## src/rtl/booth_datapath_if.sv

```systemverilog
// Command/status bundle between the Booth multiplier control FSM (master) and its datapath (slave).
interface booth_datapath_if #(
  parameter int unsigned WIDTH = 4
);
  logic [WIDTH-1:0]   multiplicand;
  logic [WIDTH-1:0]   multiplier;
  logic [1:0]         q_mode;
  logic [1:0]         a_mode;
  logic               m_load;
  logic [1:0]         alu_op;
  logic               q0;
  logic               q_m1;
  logic               count_zero;
  logic [2*WIDTH-1:0] product;

  modport master (
    output multiplicand, multiplier, q_mode, a_mode, m_load, alu_op,
    input  q0, q_m1, count_zero, product
  );

  modport slave (
    input  multiplicand, multiplier, q_mode, a_mode, m_load, alu_op,
    output q0, q_m1, count_zero, product
  );
endinterface

```

## src/rtl/booth_datapath.sv

```systemverilog
// Booth radix-2 multiplier datapath: M, A, Q, Q-1 and iteration counter driven by FSM commands.
module booth_datapath #(
  parameter int unsigned WIDTH = 4
) (
  input logic             clk,
  input logic             rst_n,
  booth_datapath_if.slave bus
);
  localparam int unsigned CW = $clog2(WIDTH + 1);

  logic [WIDTH-1:0] a_q, a_d;
  logic [WIDTH-1:0] q_q, q_d;
  logic [WIDTH-1:0] m_q, m_d;
  logic             qm1_q, qm1_d;
  logic [CW-1:0]    cnt_q, cnt_d;
  logic [WIDTH-1:0] alu_res;

  // Sums wrap modulo 2^WIDTH; pass codes leave A unchanged.
  always_comb begin
    alu_res = a_q;
    unique case (bus.alu_op)
      2'b01:   alu_res = a_q + m_q;
      2'b10:   alu_res = a_q - m_q;
      default: alu_res = a_q;
    endcase
  end

  always_comb begin
    a_d = a_q;
    unique case (bus.a_mode)
      2'b00:   a_d = alu_res;
      2'b01:   a_d = a_q;
      2'b10:   a_d = {a_q[WIDTH-1], a_q[WIDTH-1:1]};
      default: a_d = '0;
    endcase
  end

  // Shift pulls the pre-edge A[0] even when A is also being rewritten this edge.
  always_comb begin
    q_d   = q_q;
    qm1_d = qm1_q;
    unique case (bus.q_mode)
      2'b00: begin
        q_d   = q_q;
        qm1_d = qm1_q;
      end
      2'b01: begin
        q_d   = bus.multiplier;
        qm1_d = 1'b0;
      end
      2'b10: begin
        q_d   = {a_q[0], q_q[WIDTH-1:1]};
        qm1_d = q_q[0];
      end
      default: begin
        q_d   = '0;
        qm1_d = 1'b0;
      end
    endcase
  end

  always_comb begin
    m_d   = bus.m_load ? bus.multiplicand : m_q;
    cnt_d = cnt_q;
    if (bus.m_load) begin
      cnt_d = CW'(WIDTH);
    end else if (bus.q_mode == 2'b10 && cnt_q != '0) begin
      cnt_d = cnt_q - CW'(1);
    end
  end

  always_ff @(posedge clk or negedge rst_n) begin
    if (!rst_n) begin
      a_q   <= '0;
      q_q   <= '0;
      m_q   <= '0;
      qm1_q <= 1'b0;
      cnt_q <= '0;
    end else begin
      a_q   <= a_d;
      q_q   <= q_d;
      m_q   <= m_d;
      qm1_q <= qm1_d;
      cnt_q <= cnt_d;
    end
  end

  assign bus.q0         = q_q[0];
  assign bus.q_m1       = qm1_q;
  assign bus.count_zero = (cnt_q == '0);
  assign bus.product    = {a_q, q_q};
endmodule

```

## src/flat_wrapper.sv

```systemverilog
// flat-port wrapper written by rule: the top's interface ports become plain ports
module booth_datapath_flat 
#(
  parameter int unsigned WIDTH = 4
)
  (clk, rst_n, bus_multiplicand, bus_multiplier, bus_q_mode, bus_a_mode, bus_m_load, bus_alu_op, bus_q0, bus_q_m1, bus_count_zero, bus_product);
  booth_datapath_if #(.WIDTH(WIDTH)) bus_i ();
  input logic clk;
  input logic rst_n;
  input wire logic [$bits(bus_i.multiplicand)-1:0] bus_multiplicand;
  input wire logic [$bits(bus_i.multiplier)-1:0] bus_multiplier;
  input wire logic [$bits(bus_i.q_mode)-1:0] bus_q_mode;
  input wire logic [$bits(bus_i.a_mode)-1:0] bus_a_mode;
  input wire logic [$bits(bus_i.m_load)-1:0] bus_m_load;
  input wire logic [$bits(bus_i.alu_op)-1:0] bus_alu_op;
  output wire logic [$bits(bus_i.q0)-1:0] bus_q0;
  output wire logic [$bits(bus_i.q_m1)-1:0] bus_q_m1;
  output wire logic [$bits(bus_i.count_zero)-1:0] bus_count_zero;
  output wire logic [$bits(bus_i.product)-1:0] bus_product;
  assign bus_i.multiplicand = bus_multiplicand;
  assign bus_i.multiplier = bus_multiplier;
  assign bus_i.q_mode = bus_q_mode;
  assign bus_i.a_mode = bus_a_mode;
  assign bus_i.m_load = bus_m_load;
  assign bus_i.alu_op = bus_alu_op;
  assign bus_q0 = bus_i.q0;
  assign bus_q_m1 = bus_i.q_m1;
  assign bus_count_zero = bus_i.count_zero;
  assign bus_product = bus_i.product;
  booth_datapath #(.WIDTH(WIDTH)) u_core (.clk(clk), .rst_n(rst_n), .bus(bus_i));
endmodule
```

## config.mk

```make
export PLATFORM = asap7
export DESIGN_NAME = booth_datapath_flat
export DESIGN_NICKNAME = d
export VERILOG_FILES = /design/src/rtl/booth_datapath_if.sv /design/src/rtl/booth_datapath.sv /design/src/flat_wrapper.sv
export SDC_FILE = /design/constraint.sdc
export NUM_CORES = 1
export LEC_CHECK = 0
export BUFFER_PORTS_ARGS = -buffer_cell BUFx3_ASAP7_75t_R
export CORE_MARGIN = 2.5
export CORE_UTILIZATION = 47
export CORNER = TC
export DETAILED_ROUTE_END_ITERATION = 16
export HOLD_SLACK_MARGIN = 8.0
export PLACE_DENSITY_LB_ADDON = 0.25
export SLEW_MARGIN = 20
export SYNTH_ARGS = -nofsm -noshare
export SYNTH_HDL_FRONTEND = slang
export SYNTH_SLANG_ARGS = --single-unit
```

## constraint.sdc

```tcl
# times in ps, capacitances in fF
create_clock -name clk -period 325 [get_ports clk]
set_clock_uncertainty 10 [all_clocks]
set_input_delay 65 -clock clk [delete_from_list [all_inputs] [get_ports clk]]
set_output_delay 65 -clock clk [all_outputs]
set_load 5 [all_outputs]
```

==> flow_results.org, run 1 <==
** STA
- For the pin with the worst max-slew slack, the measured transition is 50.0 ps.
- Slew Viols, Final :: 0
- The worst path needs 319 ps of the cycle, external delays included.
- Of the available clock period, the critical path in the final layout requires 0.981.
- RSZ-0062 raised after global routing :: yes
- The number of hold violations in the final report came to 0.
- Headroom to the max-slew limit :: 0.844
- Setup violations remaining at the end of the flow were counted as 0.
- Achievable frequency :: 3.14 GHz
- The worst path meets setup with 6.25 ps of slack.

** Floorplanning
- The die covers 109 um2.
- In this run the standard cell core region covers 27.4 um2.
- Die W :: 10.4 um
- For this configuration, the core starts out at a cell density of 0.506.
- The initialized floorplan defines 19 standard-cell rows.
- For this design the top-level I/O count stands at 28.
- In this run the vertical extent of the chip is 10.4 um.

** Logic synthesis
- Library cell with the largest summed area after synthesis :: DFFASRHQNx1_ASAP7_75t_R
- For this run, the leading register cell type out of synthesis is DFFASRHQNx1_ASAP7_75t_R.
- Count leader, synth :: INVx1_ASAP7_75t_R
- After synthesis, the share of flip-flops with an asynchronous set or reset is 1.00.
- Counting flops and latches in the post-synthesis netlist gives 16.
- In the post-synthesis netlist, the biggest area contributors are DFFASRHQNx1_ASAP7_75t_R 44%, INVx1_ASAP7_75t_R 5.4%, AO21x1_ASAP7_75t_R 5.0%, AO22x1_ASAP7_75t_R 4.7%, OAI22x1_ASAP7_75t_R 4.2%.
- Of the synthesized area, sequential elements account for 0.437.
- Of the total synthesized cell area, the portion taken by full adders, half adders and majority gates is 0.0294.
- Averaged over all synthesized cells, the footprint is 0.143 um2.
- Post-synthesis instance total :: 97
- Dominant combinational cell family by area after synthesis :: compound AO/OA/AOI/OAI gates
- Fraction of post-synthesis cell area in the top cell type by area :: 0.437
- Synth cell types :: 29
- Xor-xnor portion of the synthesized cell area :: 0.0588
- The complex-gate fraction of the synthesized area was 0.246.
- The synthesized netlist occupies a cell area of 13.9 um2.
- Counting instances in the post-synthesis netlist gives the leading cell types as 17 x INVx1_ASAP7_75t_R, 16 x DFFASRHQNx1_ASAP7_75t_R, 8 x AO21x1_ASAP7_75t_R.
- Area fraction in and, or, nand and nor cells after synthesis :: 0.146
- For this run, the number of Yosys warnings is 1.

** Critical path
- For this design, the slowest cell found on the critical path is DFFASRHQNx1_ASAP7_75t_R.
- The largest single stage delay on the critical path is 64 ps.
- The critical path starts at u_core.m_q[0].
- Critical path type :: reg -> reg
- STA puts the critical path data required time at 343 ps.
- Worst endpoint data arrival time :: 337 ps
- The worst register-to-register path begins at u_core.m_q[0].
- The critical path goes through AO21x1, XOR2x2, FAx1, INVx1, FAx1, XOR2x2, XNOR2x2, NOR2x1, AO221x1.
- Along the worst path, the maximum fanout reaches 2.
- STA classifies the critical path startpoint as a register.
- Worst path top cell family by delay :: XOR/XNOR gates
- Sum of buffers and inverters on the critical path :: 1
- STA classifies the critical path endpoint as a register.

** Pwr
- Peak supply drop :: 3.66 mV
- Of the total power, the clock network draws 0.190.
- Power Density :: 7620 nW/um2
- The share of total power dissipated in combinational logic is 0.430.
- Sequential share of power :: 0.380
- Total leakage power :: 12.1 nW
- The internal power of the cells totals 0.0873 mW.
- Switching share of total power :: 0.379
- Power comes to 0.141 mW.
- In this run the power spent charging and discharging nets is 0.0532 mW.

** Final layout
- Once layout is complete, the utilization of the core stands at 0.673.
- Area used by multi-input combinational logic :: 6.66 um2
- Total non-filler cell area in the finished layout :: 18.4 um2
- Ant diodes :: 0
- In the final design database the tool counted 165 nets.
- # fillers :: 157
- Proportion of layout cells with a drive suffix above 1 :: 0.361
- Post-synthesis to final-layout area growth :: 32.9%
- Registers take 6.07 um2.

** CTS
- Clock-pin slew was measured on the worst setup and hold paths at 27 ps.
- TritonCTS built the clock tree.
- The longest clock path from root to sink contains 2 buffers.
- H-tree depth :: 1
- Root cell of the clock tree :: BUFx2_ASAP7_75t_R
- In this run the post-CTS setup repair buffer count came out at 0.
- Buffers inserted during clock tree synthesis total 3.
- Clock latency on the worst-skew pair, taken at its later pin, is 43 ps.
- The clock net in this run drives a total of 16 sinks.

** Global route
- Via count of the first global-routing pass :: 1,014
- After global routing the overflow that remains totals 0.
- Pin count of the biggest net entering global routing :: 17
- Overall global routing resource usage :: 0.0342
- Global-route wire length before repair :: 482 um

** Drt
- Number of search-and-repair iterations in the first detailed-routing pass :: 2
- Number of vias per cell :: 5.59
- The detail route stage leaves a number of antenna-violating nets equal to 0.
- In this run, the number of DRC markers left after iteration 0 of detailed routing was 39.
- In the routed design, unresolved DRC markers number 0.
- Dividing the detail-routed wire length by the instance count gives 1.62 um.
- After detailed routing, the total wire length is 295 um.
- Via count :: 1,017

** Run status
- Outcome :: finished clean

** Placed design
- Worst Setup Slack post-DPL :: -20.9 ps
- Number of buffers inserted by port buffering :: 27
- Summing all placed instances gives a cell area of 18.1 um2.
- Last weighted congestion value of the routability-driven placer :: 0.466
- HPWL reported at the end of detailed placement :: 255 um

** Worst hold path
- The tightest min-delay check is of the in -> async type.

** Job
- Max-cap check violation count :: 0
flip-flops by register name, summed over array words and instances (netlist names):
| register | count |
|---|---|
| u_core.a_q | 4 |
| u_core.q_q | 4 |
| u_core.m_q | 4 |
| u_core.bus.q_m1 | 1 |
| u_core.cnt_q | 3 |
cells by family (layout without fill, tap and decap cells):
family | after synthesis | count (layout)
AND/OR/NAND/NOR | 21 | 21
other | 1 | 16
buffers and inverters | 22 | 54
XOR/XNOR | 5 | 5
flip-flops | 16 | 16
adder cells (fa/ha/maj) | 2 | 2
AO/OA/AOI/OAI | 30 | 30
layer usage:
metal	up-vias	routed length, um	track usage	share of wire
M2	537	98	0.0615	0.33
M7	-	0	0	0
M1	399	-	-	-
M5	0	30	0.0229	0.10
M3	60	136	0.0643	0.46
M4	21	29	0.0201	0.098
M6	0	0	0	0
area by class of cell:
cell class	instances	share of cell area
inverters	18	0.0443
multi-input cells	58	0.361
well taps	38	0.0601
flip-flops and latches	16	0.329
tie cells	16	0.0379
clock buffers	3	0.0119
repair buffers	33	0.156
worst paths after layout:
path / endpoint / slack [ps] / cells after the start
worst min-delay path: u_core.q_q[2] / 22 / 2
worst min register to register: u_core.cnt_q[2] / 48 / 1
worst max-delay path: u_core.a_q[3] / 6 / 9
min in group clk: u_core.cnt_q[0] / 26 / 2
worst max register to register: u_core.a_q[3] / 6 / 9
max in group asynchronous: u_core.m_q[3] / 264 / 2
power groups by stage:
stage                     logic [mW]  clock network (mW)  registers, mW
final                         0.0604              0.0267         0.0535
after global routing          0.0634              0.0289         0.0539
after CTS                     0.0608              0.0271         0.0535
after detailed placement      0.0605                   0         0.0549
after global placement        0.0592                   0         0.0548
after floorplan               0.0432                   0         0.0544
placed cells by master (no fill, tap or decap), types with 2 or more instances in the layout:
master	count
FAx1_ASAP7_75t_R	2
BUFx3_ASAP7_75t_R	32
OR3x1_ASAP7_75t_R	2
AOI21x1_ASAP7_75t_R	2
TIEHIx1_ASAP7_75t_R	16
INVx2_ASAP7_75t_R	2
OAI21x1_ASAP7_75t_R	2
XOR2x2_ASAP7_75t_R	3
DFFASRHQNx1_ASAP7_75t_R	16
OA21x2_ASAP7_75t_R	5
NAND2x1_ASAP7_75t_R	5
INVx1_ASAP7_75t_R	16
AO21x1_ASAP7_75t_R	8
AO22x1_ASAP7_75t_R	5
BUFx2_ASAP7_75t_R	4
NOR2x1_ASAP7_75t_R	4
OAI22x1_ASAP7_75t_R	4
AND3x1_ASAP7_75t_R	2
AO32x1_ASAP7_75t_R	2
AND2x2_ASAP7_75t_R	3
timing repair:
action / in CTS / in global routing
hold buffers: 1 / 0
setup endpoints to repair: 0 / 1
hold endpoints to repair: 16 / 0
resized for setup: 0 / 1
through the flow:
stage | setup TNS, ps | std cells | hold slack [ps]
after floorplan | 0 | 112 | 33.8
after global placement | -13.2 | 178 | 49.3
after detailed placement | -20.9 | 178 | 50.0
after CTS | 0 | 182 | 21.6
after global routing | -1.02 | 182 | 21.8
final | 0 | 182 | 22.0
Power figures use the tool's default switching activity.
==> inputs of run 2 (changes only) <==
- BUFFER_PORTS_ARGS: -buffer_cell BUFx3_ASAP7_75t_R -> -buffer_cell BUFx2_ASAP7_75t_R
- GPL_TIMING_DRIVEN: not set -> 0
==> run 2 against run 1 <==
  * Critical endpoint unchanged
  * Final cell count decreased by 1.6%
  * Fmax decreased by 0.65%
  * Sequential power about the same
  * Utilization decreased by 2.1 points
  * Clock power increased by 45%
  * Die area unchanged
  * Highest routed layer unchanged
==> flow_results.org, run 2 (synthesis results as in run 1) <==
** Pwr
- Peak supply drop :: 4.42 mV (+21%)
- The total design power was 0.148 mW (+5.3%).
- Total leakage power :: 10.9 nW (-10%)
- The power per standard cell area was 8280 nW/um2 (+8.6%).

** Critical path
- Slowest library cell on the worst path :: DFFASRHQNx1_ASAP7_75t_R
- Crit path cell chain :: AO21x1, XOR2x2, FAx1, INVx1, FAx1, XOR2x2, XNOR2x2, NOR2x1, AO221x1
- The biggest cell delay along the critical path is 65 ps (about the same).
- Critical path capture point type :: register
- Critical path type :: reg -> reg
- STA classifies the critical path startpoint as a register.
- Crit path required time :: 345 ps (+2 ps)
- Worst endpoint data arrival time :: 341 ps (+4 ps)
- The maximum net fanout on the critical path was 2 (unchanged).

** Floorplanning
- Die Area :: 109 um2 (unchanged)
- The die outline height came to 10.4 um (unchanged).
- The area inside the core boundary was 27.4 um2 (unchanged).
- Initial core utilization :: 0.506 (unchanged)
- The number of placement rows is 19 (unchanged).
- The number of placed I/O pins came to 28 (unchanged).
- The width of the die came to 10.4 um (unchanged).

** CTS
- The number of H-tree levels was 1 (unchanged).
- CTS tree :: built
- Clock Sink Count :: 16 (unchanged)
- The total CTS buffers came to 3 (unchanged).
- The buffer levels on the longest clock path was 2 (unchanged).
- The worst-skew pair later-pin latency came to 44 ps (about the same).
- Root cell of the clock tree :: BUFx2_ASAP7_75t_R
- Number of buffers inserted for hold repair after clock tree synthesis :: 0 (-1)
- The number of resized instances in the post-cts repair step was 0 (unchanged).
- The clock slew seen by the registers of the worst setup and hold paths was 29 ps (about the same).

** Global route
- The global-route wire length before repair came to 475 um (-1.5%).
- M4 usage :: 0.0186 (-0.00146)
- Sum of overflow across all layers after global routing :: 0 (unchanged)
- M2 capacity usage during global routing :: 0.0653 (+0.00378)
- The layer flagged by global routing as most heavily used is M2.
- Pin count of the biggest net entering global routing :: 17 (unchanged)
- The number of global-route vias before repair is 1,020 (+0.59%).
- M3 capacity usage during global routing :: 0.0577 (-0.00662)
- Overall global routing resource usage :: 0.0338 (-0.000442)

** Job
- Max-cap check violation count :: 0 (unchanged)

** Drt
- The post-detailed-route via-to-cell ratio came to 5.84 (+4.6%).
- Detailed router's first-iteration violation count :: 36 (-7.7%)
- The post-detailed-route wirelength per cell was 1.60 um (-1.4%).
- Number of search-and-repair iterations in the first detailed-routing pass :: 2 (unchanged)
- The remaining antenna violation count after routing is 0 (unchanged).
- Wire length after detailed routing :: 286 um (-3.1%)
- The total via count after detailed routing came to 1,046 (+2.9%).
- The remaining routing DRC violations is 0 (unchanged).

** Final layout
- Total non-filler cell area in the finished layout :: 17.9 um2 (-3.1%)
- Post-synthesis to final-layout area growth :: 28.8%
- Largest registers in the final layout :: u_core.a_q x4, u_core.m_q x4, u_core.q_q x4
- Highest-count cells in the layout ignoring fill and taps :: 30 x BUFx2_ASAP7_75t_R, 17 x INVx1_ASAP7_75t_R, 16 x DFFASRHQNx1_ASAP7_75t_R, 16 x TIEHIx1_ASAP7_75t_R, 8 x AO21x1_ASAP7_75t_R
- The total number of nets in the final design was 161 (-2.4%).
- Leaving out fill and tap cells, the most frequent cell in the layout is BUFx2_ASAP7_75t_R.
- The fraction of layout instances using a drive strength above 1 is 0.340 (-0.0207).
- Ant diodes :: 0 (unchanged)

** Worst hold path
- The worst hold path belongs to the class in -> async.

** STA
- The maximum operating frequency came to 3.12 GHz (-0.65%).
- The final-report max-slew violation count is 0 (unchanged).
- The number of hold violations in the final report came to 0 (unchanged).
- Setup repair after global routing could not meet its margin everywhere.
- The time the worst path needs with I/O delays and setup was 321 ps (+2.09 ps).
- Worst-Margin Slew :: 70.9 ps (+20.9 ps)
- Finish-stage setup viols :: 0 (unchanged)
- The setup slack after layout came to 4.15 ps (-2.09 ps).
- The final cycle utilization of the critical path was 0.987 (+0.00644).
- Headroom to the max-slew limit :: 0.778 (-0.0653)

** Run status
- The run finished with clean final reports.

** Placed design
- Area after DPL :: 17.4 um2 (-4.1%)
- Last weighted congestion value of the routability-driven placer :: 0.474 (+1.7%)
- The worst setup timing slack at the placement stage came to -34.3 ps (-13.4 ps).
- HPWL reported at the end of detailed placement :: 234 um (-8.0%)
- Number of buffers inserted by port buffering :: 24 (-11%)
==> run 2: changes by cell type in the layout (fill, tap and decap cells not counted) <==
cell / previous run / this run
BUFx2_ASAP7_75t_R: 4 / 30
BUFx8_ASAP7_75t_R: 0 / 1
BUFx3_ASAP7_75t_R: 32 / 2
INVx2_ASAP7_75t_R: 2 / 1
INVx1_ASAP7_75t_R: 16 / 17
==> run 2: path summary, 6_finish.rpt <==
kind                                          start              end  slack, ps  depth (start not counted)
worst max register to register        u_core.m_q[0]    u_core.a_q[3]          4                          9
min in group clk                bus_multiplicand[1]    u_core.m_q[1]         26                          2
worst max-delay path                  u_core.m_q[0]    u_core.a_q[3]          4                          9
max in group asynchronous                     rst_n    u_core.m_q[3]        272                          1
worst min-delay path                          rst_n    u_core.a_q[3]         10                          1
worst min register to register      u_core.cnt_q[2]  u_core.cnt_q[2]         50                          1
==> run 2: what timing repair did <==
action	in CTS	in global routing
setup endpoints to repair	1	1
cloned	0	0
setup buffers	1	0
==> run 2: power by group <==
| part | total, mW | internal, mW | switching [mW] | leakage (nW) |
|---|---|---|---|---|
| clock | 0.0386 | 0.0198 | 0.0188 | 0.443 |
| combinational | 0.0557 | 0.0259 | 0.0298 | 7.86 |
| sequential | 0.0536 | 0.0481 | 0.00547 | 2.57 |
| total | 0.148 | 0.0938 | 0.0542 | 10.9 |
==> run 2: routing by layer <==
layer / up-vias / wire length (um)
M5: 0 / 34
M3: 66 / 130
M6: 0 / 0
M1: 391 / -
M7: - / 0
M2: 567 / 89
M4: 22 / 31
==> run 2: layout make-up <==
cell class                 instances  area (um2)
inverter                          18       0.802
sequential                        16        6.07
fill                             158        9.55
multi-input combinational         58        6.66
clock buffer                       4       0.394
tap                               38        1.11
buffer                             4       0.306
timing repair buffer              25        1.84
tie                               16       0.700
==> run 2: worst max-delay path, delay by kind of cell, from the launching register on <==
family                   cells  cell delay (ps)
XOR/XNOR                     3              113
flip-flops                   1               65
AO/OA/AOI/OAI                2               49
adder cells (fa/ha/maj)      2               41
buffers and inverters        1               18
AND/OR/NAND/NOR              1               11
==> run 2: stage by stage <==
| stage | std cells | setup TNS, ps | hold slack, ps | utilization |
|---|---|---|---|---|
| final | 179 | 0 | 10.3 | 0.652 |
| after global routing | 179 | -3.28 | 11.1 | 0.652 |
| after CTS | 179 | 0 | 12.1 | 0.652 |
| after detailed placement | 174 | -34.3 | 51.1 | 0.634 |
| after global placement | 174 | -28.7 | 48.8 | 0.634 |
| after floorplan | 112 | 0 | 33.8 | - |
